File: config.mk
export PLATFORM = asap7
export DESIGN_NAME = morph_3x3_1bit
export DESIGN_NICKNAME = d
export VERILOG_FILES = /design/src/rtl/morph_3x3_1bit.sv
export SDC_FILE = /design/constraint.sdc
export NUM_CORES = 1
export LEC_CHECK = 0
export BUFFER_PORTS_ARGS = -buffer_cell BUFx4_ASAP7_75t_R
export CORE_MARGIN = 1.2
export CORE_UTILIZATION = 45
export CORNER = BC
export DETAILED_ROUTE_END_ITERATION = 12
export PLACE_DENSITY_LB_ADDON = 0.05
export SYNTH_ARGS = -nofsm -noshare
export SYNTH_HDL_FRONTEND = slang
export SYNTH_SLANG_ARGS = --single-unit
File: constraint.sdc
# times in ps, capacitances in fF
create_clock -name video_clk -period 395 [get_ports video_clk]
set_clock_uncertainty 10 [all_clocks]
set_input_delay 118.5 -clock video_clk [delete_from_list [all_inputs] [get_ports video_clk]]
set_output_delay 118.5 -clock video_clk [all_outputs]
set_load 2 [all_outputs]
File: src/rtl/morph_3x3_1bit.sv
// Binary 3x3 morphology stage: bypass/erode/dilate/majority on a 1-bit window,
// forced border value, aligned de/vs and per-frame foreground pixel count.
module morph_3x3_1bit #(
    parameter int   IMG_WIDTH  = 1920,
    parameter int   IMG_HEIGHT = 1080,
    parameter logic BORDER_VAL = 1'b0,
    parameter int   VS_DLY     = 4
) (
    input  logic        video_clk,
    input  logic        rst_n,
    input  logic        video_vs,
    input  logic        matrix_de,
    input  logic        matrix11,
    input  logic        matrix12,
    input  logic        matrix13,
    input  logic        matrix21,
    input  logic        matrix22,
    input  logic        matrix23,
    input  logic        matrix31,
    input  logic        matrix32,
    input  logic        matrix33,
    input  logic [1:0]  mode_cfg,
    output logic        o_vs,
    output logic        o_de,
    output logic        o_data,
    output logic [21:0] fg_cnt,
    output logic        fg_valid
);

    localparam logic [11:0] X_LAST = 12'(IMG_WIDTH - 1);
    localparam logic [11:0] Y_LAST = 12'(IMG_HEIGHT - 1);

    logic              vs_prev_q;
    logic [VS_DLY-1:0] vs_sr_q;
    logic [1:0]        mode_q;
    logic [11:0]       x_cnt_q, y_cnt_q;

    logic s1_erode_q, s1_dilate_q, s1_maj_q, s1_center_q;
    logic s1_border_q, s1_de_q, s1_last_q;
    logic o_de_q, o_data_q, s2_last_q;

    logic [21:0] acc_q, fg_cnt_q;
    logic        fg_valid_q;

    logic        vs_rise;
    logic [8:0]  win;
    logic [3:0]  pop_d;
    logic        border_d, last_d;
    logic        sel_d, pix_d;

    assign vs_rise = video_vs & ~vs_prev_q;
    assign win = {matrix11, matrix12, matrix13,
                  matrix21, matrix22, matrix23,
                  matrix31, matrix32, matrix33};

    always_comb begin
        pop_d = 4'd0;
        for (int i = 0; i < 9; i++) begin
            pop_d = pop_d + 4'(win[i]);
        end
    end

    assign border_d = matrix_de && (x_cnt_q == 12'd0 || x_cnt_q == X_LAST ||
                                    y_cnt_q == 12'd0 || y_cnt_q == Y_LAST);
    assign last_d   = matrix_de && (x_cnt_q == X_LAST) && (y_cnt_q == Y_LAST);

    // vsync edge detect, mode capture and output vsync alignment
    always_ff @(posedge video_clk or negedge rst_n) begin
        if (!rst_n) begin
            vs_prev_q <= 1'b0;
            vs_sr_q   <= '0;
            mode_q    <= 2'd0;
        end else begin
            vs_prev_q <= video_vs;
            vs_sr_q   <= {vs_sr_q[VS_DLY-2:0], video_vs};
            if (vs_rise) begin
                mode_q <= mode_cfg;
            end
        end
    end

    always_ff @(posedge video_clk or negedge rst_n) begin
        if (!rst_n) begin
            x_cnt_q <= 12'd0;
            y_cnt_q <= 12'd0;
        end else if (vs_rise) begin
            x_cnt_q <= 12'd0;
            y_cnt_q <= 12'd0;
        end else if (matrix_de) begin
            if (x_cnt_q == X_LAST) begin
                x_cnt_q <= 12'd0;
                y_cnt_q <= (y_cnt_q == Y_LAST) ? 12'd0 : y_cnt_q + 12'd1;
            end else begin
                x_cnt_q <= x_cnt_q + 12'd1;
            end
        end
    end

    always_ff @(posedge video_clk or negedge rst_n) begin
        if (!rst_n) begin
            s1_erode_q  <= 1'b0;
            s1_dilate_q <= 1'b0;
            s1_maj_q    <= 1'b0;
            s1_center_q <= 1'b0;
            s1_border_q <= 1'b0;
            s1_de_q     <= 1'b0;
            s1_last_q   <= 1'b0;
        end else begin
            s1_erode_q  <= &win;
            s1_dilate_q <= |win;
            s1_maj_q    <= (pop_d >= 4'd5);
            s1_center_q <= matrix22;
            s1_border_q <= border_d;
            s1_de_q     <= matrix_de;
            s1_last_q   <= last_d;
        end
    end

    always_comb begin
        sel_d = s1_center_q;
        unique case (mode_q)
            2'd0: sel_d = s1_center_q;
            2'd1: sel_d = s1_erode_q;
            2'd2: sel_d = s1_dilate_q;
            2'd3: sel_d = s1_maj_q;
            default: sel_d = s1_center_q;
        endcase
    end

    // border override applies to every mode except bypass; idle cycles output zero
    assign pix_d = s1_de_q ? ((s1_border_q && mode_q != 2'd0) ? BORDER_VAL : sel_d) : 1'b0;

    always_ff @(posedge video_clk or negedge rst_n) begin
        if (!rst_n) begin
            o_de_q    <= 1'b0;
            o_data_q  <= 1'b0;
            s2_last_q <= 1'b0;
        end else begin
            o_de_q    <= s1_de_q;
            o_data_q  <= pix_d;
            s2_last_q <= s1_de_q & s1_last_q;
        end
    end

    // last-pixel publish wins over a coincident vsync rise; both clear the accumulator
    always_ff @(posedge video_clk or negedge rst_n) begin
        if (!rst_n) begin
            acc_q      <= 22'd0;
            fg_cnt_q   <= 22'd0;
            fg_valid_q <= 1'b0;
        end else begin
            fg_valid_q <= 1'b0;
            if (s2_last_q) begin
                fg_cnt_q   <= acc_q + {21'd0, o_data_q};
                fg_valid_q <= 1'b1;
                acc_q      <= 22'd0;
            end else if (vs_rise) begin
                acc_q <= 22'd0;
            end else if (o_de_q && o_data_q) begin
                acc_q <= acc_q + 22'd1;
            end
        end
    end

    assign o_vs     = vs_sr_q[VS_DLY-1];
    assign o_de     = o_de_q;
    assign o_data   = o_data_q;
    assign fg_cnt   = fg_cnt_q;
    assign fg_valid = fg_valid_q;

endmodule

File: asap7_excerpts/config.mk
# Some lines of asap7/config.mk
# A value set with ?= is a default, which the design's own settings replace.
export DONT_USE_CELLS          = *x1p*_ASAP7* *xp*_ASAP7*
export DONT_USE_CELLS          += SDF* ICG*
export IO_PLACER_H             ?= M4
export IO_PLACER_V             ?= M5
export PLACE_DENSITY ?= 0.60
export MIN_ROUTING_LAYER       ?= M2
export MIN_CLK_ROUTING_LAYER   ?= M4
export MAX_ROUTING_LAYER       ?= M7
File: asap7_excerpts/tech.lef
# Some lines of asap7/lef/asap7_tech_1x_201209.lef
LAYER M2
  TYPE ROUTING ;
  DIRECTION HORIZONTAL ;
  WIDTH 0.018 ;
  PITCH 0.045 0.036 ;
END M2
LAYER M3
  TYPE ROUTING ;
  DIRECTION VERTICAL ;
  PITCH 0.036 ;
  WIDTH 0.018 ;
END M3
LAYER M4
  TYPE ROUTING ;
  DIRECTION HORIZONTAL ;
  PITCH 0.048 ;
  WIDTH 0.024 ;
END M4
LAYER M5
  TYPE ROUTING ;
  DIRECTION VERTICAL ;
  PITCH 0.048 ;
  WIDTH 0.024 ;
END M5
LAYER M6
  TYPE ROUTING ;
  DIRECTION HORIZONTAL ;
  PITCH 0.064 ;
  WIDTH 0.032 ;
END M6
LAYER M7
  TYPE ROUTING ;
  DIRECTION VERTICAL ;
  PITCH 0.064 ;
  WIDTH 0.032 ;
  TYPE ROUTING ;
  DIRECTION VERTICAL ;
END M7
# Some lines of asap7/lef/asap7sc7p5t_28_R_1x_220121a.lef
SITE asap7sc7p5t
  CLASS CORE ;
  SIZE 0.054 BY 0.270 ;
END asap7sc7p5t
File: asap7_excerpts/setRC.tcl
# Some lines of asap7/setRC.tcl
# kohm/um and fF/um, for estimates until the routed wires are extracted.
set_layer_rc -layer M2 -resistance 4.62311E-02 -capacitance 1.84542E-01
set_layer_rc -layer M3 -resistance 3.63251E-02 -capacitance 1.53955E-01
set_layer_rc -layer M4 -resistance 2.03083E-02 -capacitance 1.89434E-01
set_layer_rc -layer M5 -resistance 1.93005E-02 -capacitance 1.71593E-01
set_layer_rc -layer M6 -resistance 1.18619E-02 -capacitance 1.76146E-01
set_layer_rc -layer M7 -resistance 1.25311E-02 -capacitance 1.47030E-01
set_wire_rc -signal -resistance 3.23151E-02 -capacitance 1.73323E-01
set_wire_rc -clock -resistance 5.13971E-02 -capacitance 1.44549E-01
File: asap7_excerpts/cells.lib
/* Excerpt of the cell library that the flow read, with its values unchanged. It holds, for a
   selection of cell families, the type with the most total area after synthesis. It also covers
   part of the worst setup path after synthesis. Some of that path's arcs have their delay table,
   with only the index points near the path's slews and loads. Of an arc's conditions, only those
   that set its delay on the path are kept. The other tables are samples, cut to their first index
   points. All files have the units and conditions of the first. Everything else is left out. */
/* asap7/lib/NLDM/asap7sc7p5t_AO_RVT_FF_nldm_211120.lib.gz */
library (asap7sc7p5t_AO_RVT_FF_nldm_211120) {
  delay_model : table_lookup;
  capacitive_load_unit (1,ff);
  leakage_power_unit : "1pW";
  time_unit : "1ps";
  voltage_unit : "1V";
  input_threshold_pct_fall : 50;
  input_threshold_pct_rise : 50;
  nom_temperature : 0;
  nom_voltage : 0.77;
  output_threshold_pct_fall : 50;
  output_threshold_pct_rise : 50;
  slew_lower_threshold_pct_fall : 10;
  slew_lower_threshold_pct_rise : 10;
  slew_upper_threshold_pct_fall : 90;
  slew_upper_threshold_pct_rise : 90;
  operating_conditions (PVT_0P77V_0C) {
    process : 1;
    temperature : 0;
    voltage : 0.77;
  }
  lu_table_template (delay_template_7x7_x1) {
    variable_1 : input_net_transition;
    variable_2 : total_output_net_capacitance;
  }
  cell (AO21x1_ASAP7_75t_R) {
    area : 0.08748;
    pin (Y) {
      direction : output;
      function : "(A1 * A2) + (B)";
      max_capacitance : 46.08;
      timing () {
        related_pin : "A2";
        timing_sense : positive_unate;
        timing_type : combinational;
        cell_fall (delay_template_7x7_x1) {
          index_1 ("5, 10");
          index_2 ("0.72, 1.44");
          values ( \
            "13.5205, 15.6911", \
            "14.8948, 17.0571" \
          );
        }
      }
    }
    pin (A1) {
      direction : input;
      capacitance : 0.620008;
      rise_capacitance : 0.620008;
      fall_capacitance : 0.611597;
    }
    pin (A2) {
      direction : input;
      capacitance : 0.634173;
      rise_capacitance : 0.634173;
      fall_capacitance : 0.634001;
    }
    pin (B) {
      direction : input;
      capacitance : 0.634463;
      rise_capacitance : 0.626818;
      fall_capacitance : 0.634463;
    }
  }
}
/* asap7/lib/NLDM/asap7sc7p5t_INVBUF_RVT_FF_nldm_220122.lib.gz */
library (asap7sc7p5t_INVBUF_RVT_FF_nldm_211120) {
  lu_table_template (delay_template_7x7_x1) {
    variable_1 : input_net_transition;
    variable_2 : total_output_net_capacitance;
  }
  cell (INVx1_ASAP7_75t_R) {
    area : 0.04374;
    pin (Y) {
      direction : output;
      function : "!A";
      max_capacitance : 46.08;
      timing () {
        related_pin : "A";
        timing_sense : negative_unate;
        timing_type : combinational;
        cell_rise (delay_template_7x7_x1) {
          index_1 ("5, 10, 20");
          index_2 ("0.72, 1.44, 2.88, 5.76");
          values ( \
            "5.14806, 7.10554, 10.9386, 18.4988", \
            "6.61307, 8.77241, 12.5882, 20.1878", \
            "8.68634, 11.5546, 16.0743, 23.6779" \
          );
        }
      }
    }
    pin (A) {
      direction : input;
      capacitance : 0.683716;
      rise_capacitance : 0.683678;
      fall_capacitance : 0.683716;
    }
  }
}
/* asap7/lib/NLDM/asap7sc7p5t_OA_RVT_FF_nldm_211120.lib.gz */
library (asap7sc7p5t_OA_RVT_FF_nldm_211120) {
  lu_table_template (delay_template_7x7_x1) {
    variable_1 : input_net_transition;
    variable_2 : total_output_net_capacitance;
  }
  cell (OA21x2_ASAP7_75t_R) {
    area : 0.10206;
    pin (Y) {
      direction : output;
      function : "(A1 * B) + (A2 * B)";
      max_capacitance : 92.16;
      timing () {
        related_pin : "B";
        timing_sense : positive_unate;
        timing_type : combinational;
        when : "(A1 * A2)";
        cell_fall (delay_template_7x7_x1) {
          index_1 ("5, 10");
          index_2 ("1.44, 2.88, 5.76");
          values ( \
            "12.4677, 14.5516, 18.2006", \
            "14.1352, 16.1933, 19.8461" \
          );
        }
      }
    }
    pin (A1) {
      direction : input;
      capacitance : 0.618357;
      rise_capacitance : 0.61012;
      fall_capacitance : 0.618357;
    }
    pin (A2) {
      direction : input;
      capacitance : 0.64849;
      rise_capacitance : 0.64849;
      fall_capacitance : 0.648421;
    }
    pin (B) {
      direction : input;
      capacitance : 0.636321;
      rise_capacitance : 0.636321;
      fall_capacitance : 0.629252;
    }
  }
  cell (OAI21x1_ASAP7_75t_R) {
    area : 0.11664;
    leakage_power () {
      value : 91.5746;
    }
    pin (Y) {
      direction : output;
      function : "(!A1 * !A2) + (!B)";
      max_capacitance : 46.08;
    }
    pin (A1) {
      direction : input;
      capacitance : 1.23921;
      rise_capacitance : 1.23921;
      fall_capacitance : 1.22492;
    }
    pin (A2) {
      direction : input;
      capacitance : 1.07892;
      rise_capacitance : 1.07761;
      fall_capacitance : 1.07892;
    }
    pin (B) {
      direction : input;
      capacitance : 1.37889;
      rise_capacitance : 1.37827;
      fall_capacitance : 1.37889;
    }
  }
}
/* asap7/lib/NLDM/asap7sc7p5t_SIMPLE_RVT_FF_nldm_211120.lib.gz */
library (asap7sc7p5t_SIMPLE_RVT_FF_nldm_250407) {
  lu_table_template (delay_template_7x7) {
    variable_1 : input_net_transition;
    variable_2 : total_output_net_capacitance;
  }
  power_lut_template (power_template_7x7) {
    variable_1 : input_transition_time;
    variable_2 : total_output_net_capacitance;
  }
  cell (FAx1_ASAP7_75t_R) {
    area : 0.20412;
    pin (CON) {
      direction : output;
      function : "(!A * !B) + (!A * !CI) + (!B * !CI)";
      max_capacitance : 46.08;
      timing () {
        related_pin : "A";
        timing_sense : negative_unate;
        timing_type : combinational;
        when : "(B * !CI)";
        cell_rise (delay_template_7x7) {
          index_1 ("10, 20, 40");
          index_2 ("0.72, 1.44");
          values ( \
            "15.4004, 19.193", \
            "17.8778, 21.6702", \
            "21.6388, 25.9933" \
          );
        }
      }
    }
    pin (SN) {
      direction : output;
      function : "(A * B * !CI) + (A * !B * CI) + (!A * B * CI) + (!A * !B * !CI)";
      max_capacitance : 46.08;
    }
    pin (A) {
      direction : input;
      capacitance : 2.04328;
      rise_capacitance : 2.04328;
      fall_capacitance : 2.0414;
    }
    pin (B) {
      direction : input;
      capacitance : 2.24198;
      rise_capacitance : 2.23871;
      fall_capacitance : 2.24198;
    }
    pin (CI) {
      direction : input;
      capacitance : 1.65129;
      rise_capacitance : 1.64904;
      fall_capacitance : 1.65129;
    }
  }
  cell (OR3x1_ASAP7_75t_R) {
    area : 0.08748;
    cell_leakage_power : 72.8067;
    leakage_power () {
      value : 72.8067;
    }
    pin (Y) {
      direction : output;
      function : "(A) + (B) + (C)";
      max_capacitance : 46.08;
      timing () {
        related_pin : "B";
        timing_sense : positive_unate;
        timing_type : combinational;
        cell_fall (delay_template_7x7) {
          index_1 ("20, 40, 80");
          index_2 ("0.72, 1.44, 2.88");
          values ( \
            "22.4748, 25.0305, 29.2927", \
            "25.9875, 28.6273, 33.0291", \
            "31.447, 34.216, 38.7115" \
          );
        }
      }
    }
    pin (A) {
      direction : input;
      capacitance : 0.653695;
      rise_capacitance : 0.653695;
      fall_capacitance : 0.652467;
    }
    pin (B) {
      direction : input;
      capacitance : 0.613187;
      rise_capacitance : 0.60146;
      fall_capacitance : 0.613187;
    }
    pin (C) {
      direction : input;
      capacitance : 0.646268;
      rise_capacitance : 0.633163;
      fall_capacitance : 0.646268;
    }
  }
  cell (XOR2x2_ASAP7_75t_R) {
    area : 0.16038;
    cell_leakage_power : 157.72;
    leakage_power () {
      value : 157.72;
    }
    pin (Y) {
      direction : output;
      function : "(A * !B) + (!A * B)";
      max_capacitance : 92.16;
      internal_power () {
        related_pin : "B";
        rise_power (power_template_7x7) {
          index_1 ("5, 10, 20");
          index_2 ("1.44, 2.88");
          values ( \
            "1.3127, 1.32641", \
            "1.30027, 1.31675", \
            "1.29323, 1.30869" \
          );
        }
      }
    }
    pin (A) {
      direction : input;
      capacitance : 0.995826;
      rise_capacitance : 0.918719;
      fall_capacitance : 0.995826;
    }
    pin (B) {
      direction : input;
      capacitance : 1.08174;
      rise_capacitance : 1.08174;
      fall_capacitance : 1.0752;
    }
  }
}
/* asap7/lib/NLDM/asap7sc7p5t_SEQ_RVT_FF_nldm_220123.lib */
library (asap7sc7p5t_SEQ_RVT_FF_nldm_220123) {
  power_lut_template (passive_power_template_7x1) {
    variable_1 : input_transition_time;
  }
  cell (DFFASRHQNx1_ASAP7_75t_R) {
    area : 0.37908;
    leakage_power () {
      value : 190.671;
    }
    pin (QN) {
      direction : output;
      function : "IQN";
      max_capacitance : 46.08;
    }
    pin (CLK) {
      direction : input;
      capacitance : 0.503152;
      rise_capacitance : 0.503152;
      fall_capacitance : 0.502958;
      internal_power () {
        when : "(!D * !RESETN * !SETN * !QN)";
        rise_power (passive_power_template_7x1) {
          index_1 ("5, 10");
          values ( \
            "0.3345, 0.32966" \
          );
        }
      }
    }
    pin (D) {
      direction : input;
      capacitance : 0.623429;
      rise_capacitance : 0.623429;
      fall_capacitance : 0.620511;
    }
    pin (RESETN) {
      direction : input;
      capacitance : 0.802909;
      rise_capacitance : 0.802909;
      fall_capacitance : 0.800303;
    }
    pin (SETN) {
      direction : input;
      capacitance : 1.16446;
      rise_capacitance : 1.16211;
      fall_capacitance : 1.16446;
    }
    ff (IQN,IQNN) {
      clear : "!SETN";
      clocked_on : "CLK";
      next_state : "!D";
      preset : "!RESETN";
    }
  }
}
Cells and area after synthesis, for the excerpt's cell types
cells by type
  cell type         number  area (sq um)
  DFFASRHQNx1       85      32.222
  XOR2x2            18      2.887
  OAI21x1           24      2.799
  OR3x1             32      2.799
  AO21x1            28      2.449
  INVx1             48      2.100
  OA21x2            14      1.429
  FAx1              4       0.816
  other types (24)  201     19.304
  all cells         454     66.806

Worst setup path after synthesis, arc by arc
No wires, ideal clock.

start of the path
  path type = input to register
  arrival at the input port = 118.5 ps

arcs
  cell type  pins       transitions   input slew (ps)  fanout  load capacitance (fF)  arc delay (ps)  output arrival (ps)
  INVx1      A to Y     fall to rise  0.0              1       2.24                   7.6             126.1
  FAx1       B to SN    rise to fall  14.2             1       1.65                   40.5            166.5
  FAx1       CI to CON  fall to rise  31.5             2       2.66                   32.0            198.5
  FAx1       CON to SN  rise to fall  48.4             1       1.65                   19.8            218.3
  FAx1       CI to CON  fall to rise  35.8             2       1.22                   25.1            243.5
  INVx1      A to Y     rise to fall  35.6             1       2.04                   14.6            258.1
  FAx1       A to CON   fall to rise  18.0             2       1.23                   20.1            278.2
  FAx1       CON to SN  rise to fall  36.5             1       0.61                   12.8            290.9
  OR3x1      B to Y     fall to fall  25.5             1       0.63                   23.1            314.1
  AO21x1     A2 to Y    fall to fall  8.4              1       0.63                   14.2            328.2
  OA21x2     B to Y     fall to fall  7.4              1       0.62                   12.1            340.3

end of the path
  data arrival time = 340.3 ps
  required time = 379.7 ps
  path slack = 39.4 ps

==> impl_metrics.json <==
{
  "io_pins": 41,
  "min_path_cells": 1,
  "clock_sinks": 85,
  "rsz0062_at_grt": "no",
  "clock-root-buffer": "BUFx4",
  "start_util": 0.465,
  "r2r_cells": 5,
  "worst_ir_drop_vdd_mv": 2.19,
  "diodes": 0,
  "finalNetCount": 581,
  "hold_path_class": "reg -> reg",
  "avgSynthCellArea_um2": 0.147,
  "clk_pin_slew_ps": 19,
  "syn_area_um2": 66.8,
  "fmax_ghz": 2.90,
  "dp_hpwl_um": 800,
  "required_ps": 428,
  "route.detailed.drc": 0,
  "yosysWarnings": 1,
  "power_leakage_nw": 36.5,
  "fillerInstances": 787,
  "ys_seq_area_frac": 0.482,
  "fp-row-count": 44,
  "num_vias": 4370,
  "maxSlewViolCount": 0,
  "async_reset_ff_frac": 1.00,
  "synth_cells": 454,
  "worstSetupStartpointType": "input pin",
  "avgViaCountPerCell": 6.68,
  "grt_pass1_wl_mm": 1.89,
  "mostFrequentLayoutCells": "DFFASRHQNx1, TIEHIx1, BUFx4, INVx1, OR3x1",
  "post-route-period-util": 0.873,
  "ys_ff_latch": 85,
  "port_buffers": 40,
  "worst-path-max-fanout": 3,
  "fin_tns_setup_ps": 0,
  "fp.coreArea_um2": 144,
  "ys.flop_type": "DFFASRHQNx1",
  "area_growth_pct": 15.1,
  "crit_type": "in -> reg",
  "die_h_um": 14.6,
  "drt_pass1_iterations": 4,
  "period_minus_slack_ps": 345,
  "cts_setup_buffers": 0,
  "wire_per_inst_um": 1.73,
  "layout-drive-gt1-share": 0.239,
  "tightest_slew_ps": 165,
  "power_density_nw_per_um2": 6430,
  "seq_area_um2": 32.2,
  "maxSlewHeadroom": 0.484,
  "setup_slack_ps": 50.0,
  "grt.overflow.total": 0,
  "worstPathArrival_ps": 378,
  "totalWireLength_mm": 1.13,
  "multi_input_area_um2": 30.2,
  "ant_nets": 0,
  "status": "finished, final reports clean",
  "power_mw": 0.494,
  "drt_iter0_markers": 60,
  "cp-end-kind": "flop",
  "cts_resized": 0,
  "cts_tree": "built",
  "clk_path_buf_depth": 2,
  "dp_slack_ps": 3.23,
  "ys_types": 32,
  "synth_top_area_share": 0.482,
  "finish.utilization": 0.535,
  "clk_latency_ps": 48,
  "ctsHoldBuffers": 0,
  "h-tree-depth": 3,
  "first_global_vias": 4196,
  "cap_violations": 0,
  "gp_congestion": 0.485,
  "hold_viol": 0,
  "track_usage": 0.0678,
  "grt_max_degree": 86,
  "yosysTopAreaCell": "DFFASRHQNx1",
  "setup_viol": 0,
  "cts-buffers-inserted": 9,
  "die_w_um": 14.6,
  "synth_area_leaders": "DFFASRHQNx1, XOR2x2, OAI21x1",
  "floorplan.die_area_um2": 213
}
==> flip-flops by register name, indices dropped and copies added (netlist names) <==
name         flops
vs_sr_q          4
fg_valid         1
s1_center_q      1
x_cnt_q         12
s1_de_q          1
y_cnt_q         12
fg_cnt          22
s1_erode_q       1
s1_last_q        1
acc_q           22
s1_maj_q         1
s2_last_q        1
o_data           1
mode_q           2
s1_dilate_q      1
o_de             1
s1_border_q      1
==> path summary, 6_finish.rpt <==
kind,startpoint,to,slack (ps)
setup / recovery,matrix12,s1_maj_q$_DFF_PN0_,50
hold / removal,vs_sr_q[2]$_DFF_PN0_,vs_sr_q[3]$_DFF_PN0_,19
setup reg to reg,acc_q[4]$_DFFE_PN0P_,acc_q[15]$_DFFE_PN0P_,119
hold reg to reg,vs_sr_q[2]$_DFF_PN0_,vs_sr_q[3]$_DFF_PN0_,19
max in group asynchronous,rst_n,s1_center_q$_DFF_PN0_,247
min in group asynchronous,rst_n,fg_cnt[9]$_DFFE_PN0P_,86
==> report_power, final <==
part | switching, mW | internal (mW) | total, mW | leakage, nW
Sequential | 0.0108 | 0.200 | 0.211 | 8.73
Combinational | 0.0379 | 0.0287 | 0.0666 | 26.3
Clock | 0.105 | 0.112 | 0.216 | 1.46
Total | 0.153 | 0.341 | 0.494 | 36.5
==> critical path, cell delays in order <==
cell and delay [ps]:
BUFx4 17, INVx1 11, FAx1 44, FAx1 56
FAx1 28, INVx1 16, FAx1 36, OR3x1 24
AO21x1 14, OA21x2 12
==> cell type report <==
type	count	area share
repair buffers	42	0.0554
clock buffers	15	0.0237
tie cells	85	0.0484
flip-flops and latches	85	0.419
multi-input cells	291	0.393
inverters	48	0.0273
well taps	88	0.0334
==> Yosys cell counts, types with 2 or more instances <==
master and n:
NOR2x1 12, AND4x1 11, DFFASRHQNx1 85, OA21x2 14, BUFx2 20, AO21x1 28
XNOR2x2 3, FAx1 4, OR4x1 27, INVx1 48, AND3x1 31, BUFx3 9
NAND2x1 22, AOI211x1 2, OR5x1 8, AND2x2 26, OR2x2 11, XOR2x2 18
AND5x1 2, AOI21x1 5, OAI21x1 24, OA211x2 3, OR3x1 32
==> per-layer routing <==
metal	routed length [µm]	GRT usage	vias to the layer above
M1	-	-	1675
M2	446	0.146	2497
M3	591	0.142	165
M4	60	0.0158	33
M5	36	0.0264	0
M6	0	0	0
M7	0	0	-
==> per-stage QoR <==
step,hold WS (ps),instance area [µm²],std cells
detailed placement,21.8,75.1,639
finish,18.6,76.9,654
global placement,21.5,75.1,639
global route,21.1,76.9,654
CTS,19.8,76.9,654
floorplan,20.8,70.5,538
==> cell families (layout without fill, tap and decap cells) <==
| group | after synthesis | count (layout) | share of synthesized area |
|---|---|---|---|
| and+or+nand+nor | 185 | 185 | 0.257 |
| DFF | 85 | 85 | 0.482 |
| AOI/OAI and AO/OA | 81 | 81 | 0.132 |
| buffers and inverters | 77 | 105 | 0.0650 |
| xor gates and xnor gates | 21 | 21 | 0.0504 |
| adders and majority gates | 4 | 4 | 0.0122 |
| other | 1 | 85 | 0.000655 |
Note: power is estimated with default switching activity, not from simulation.
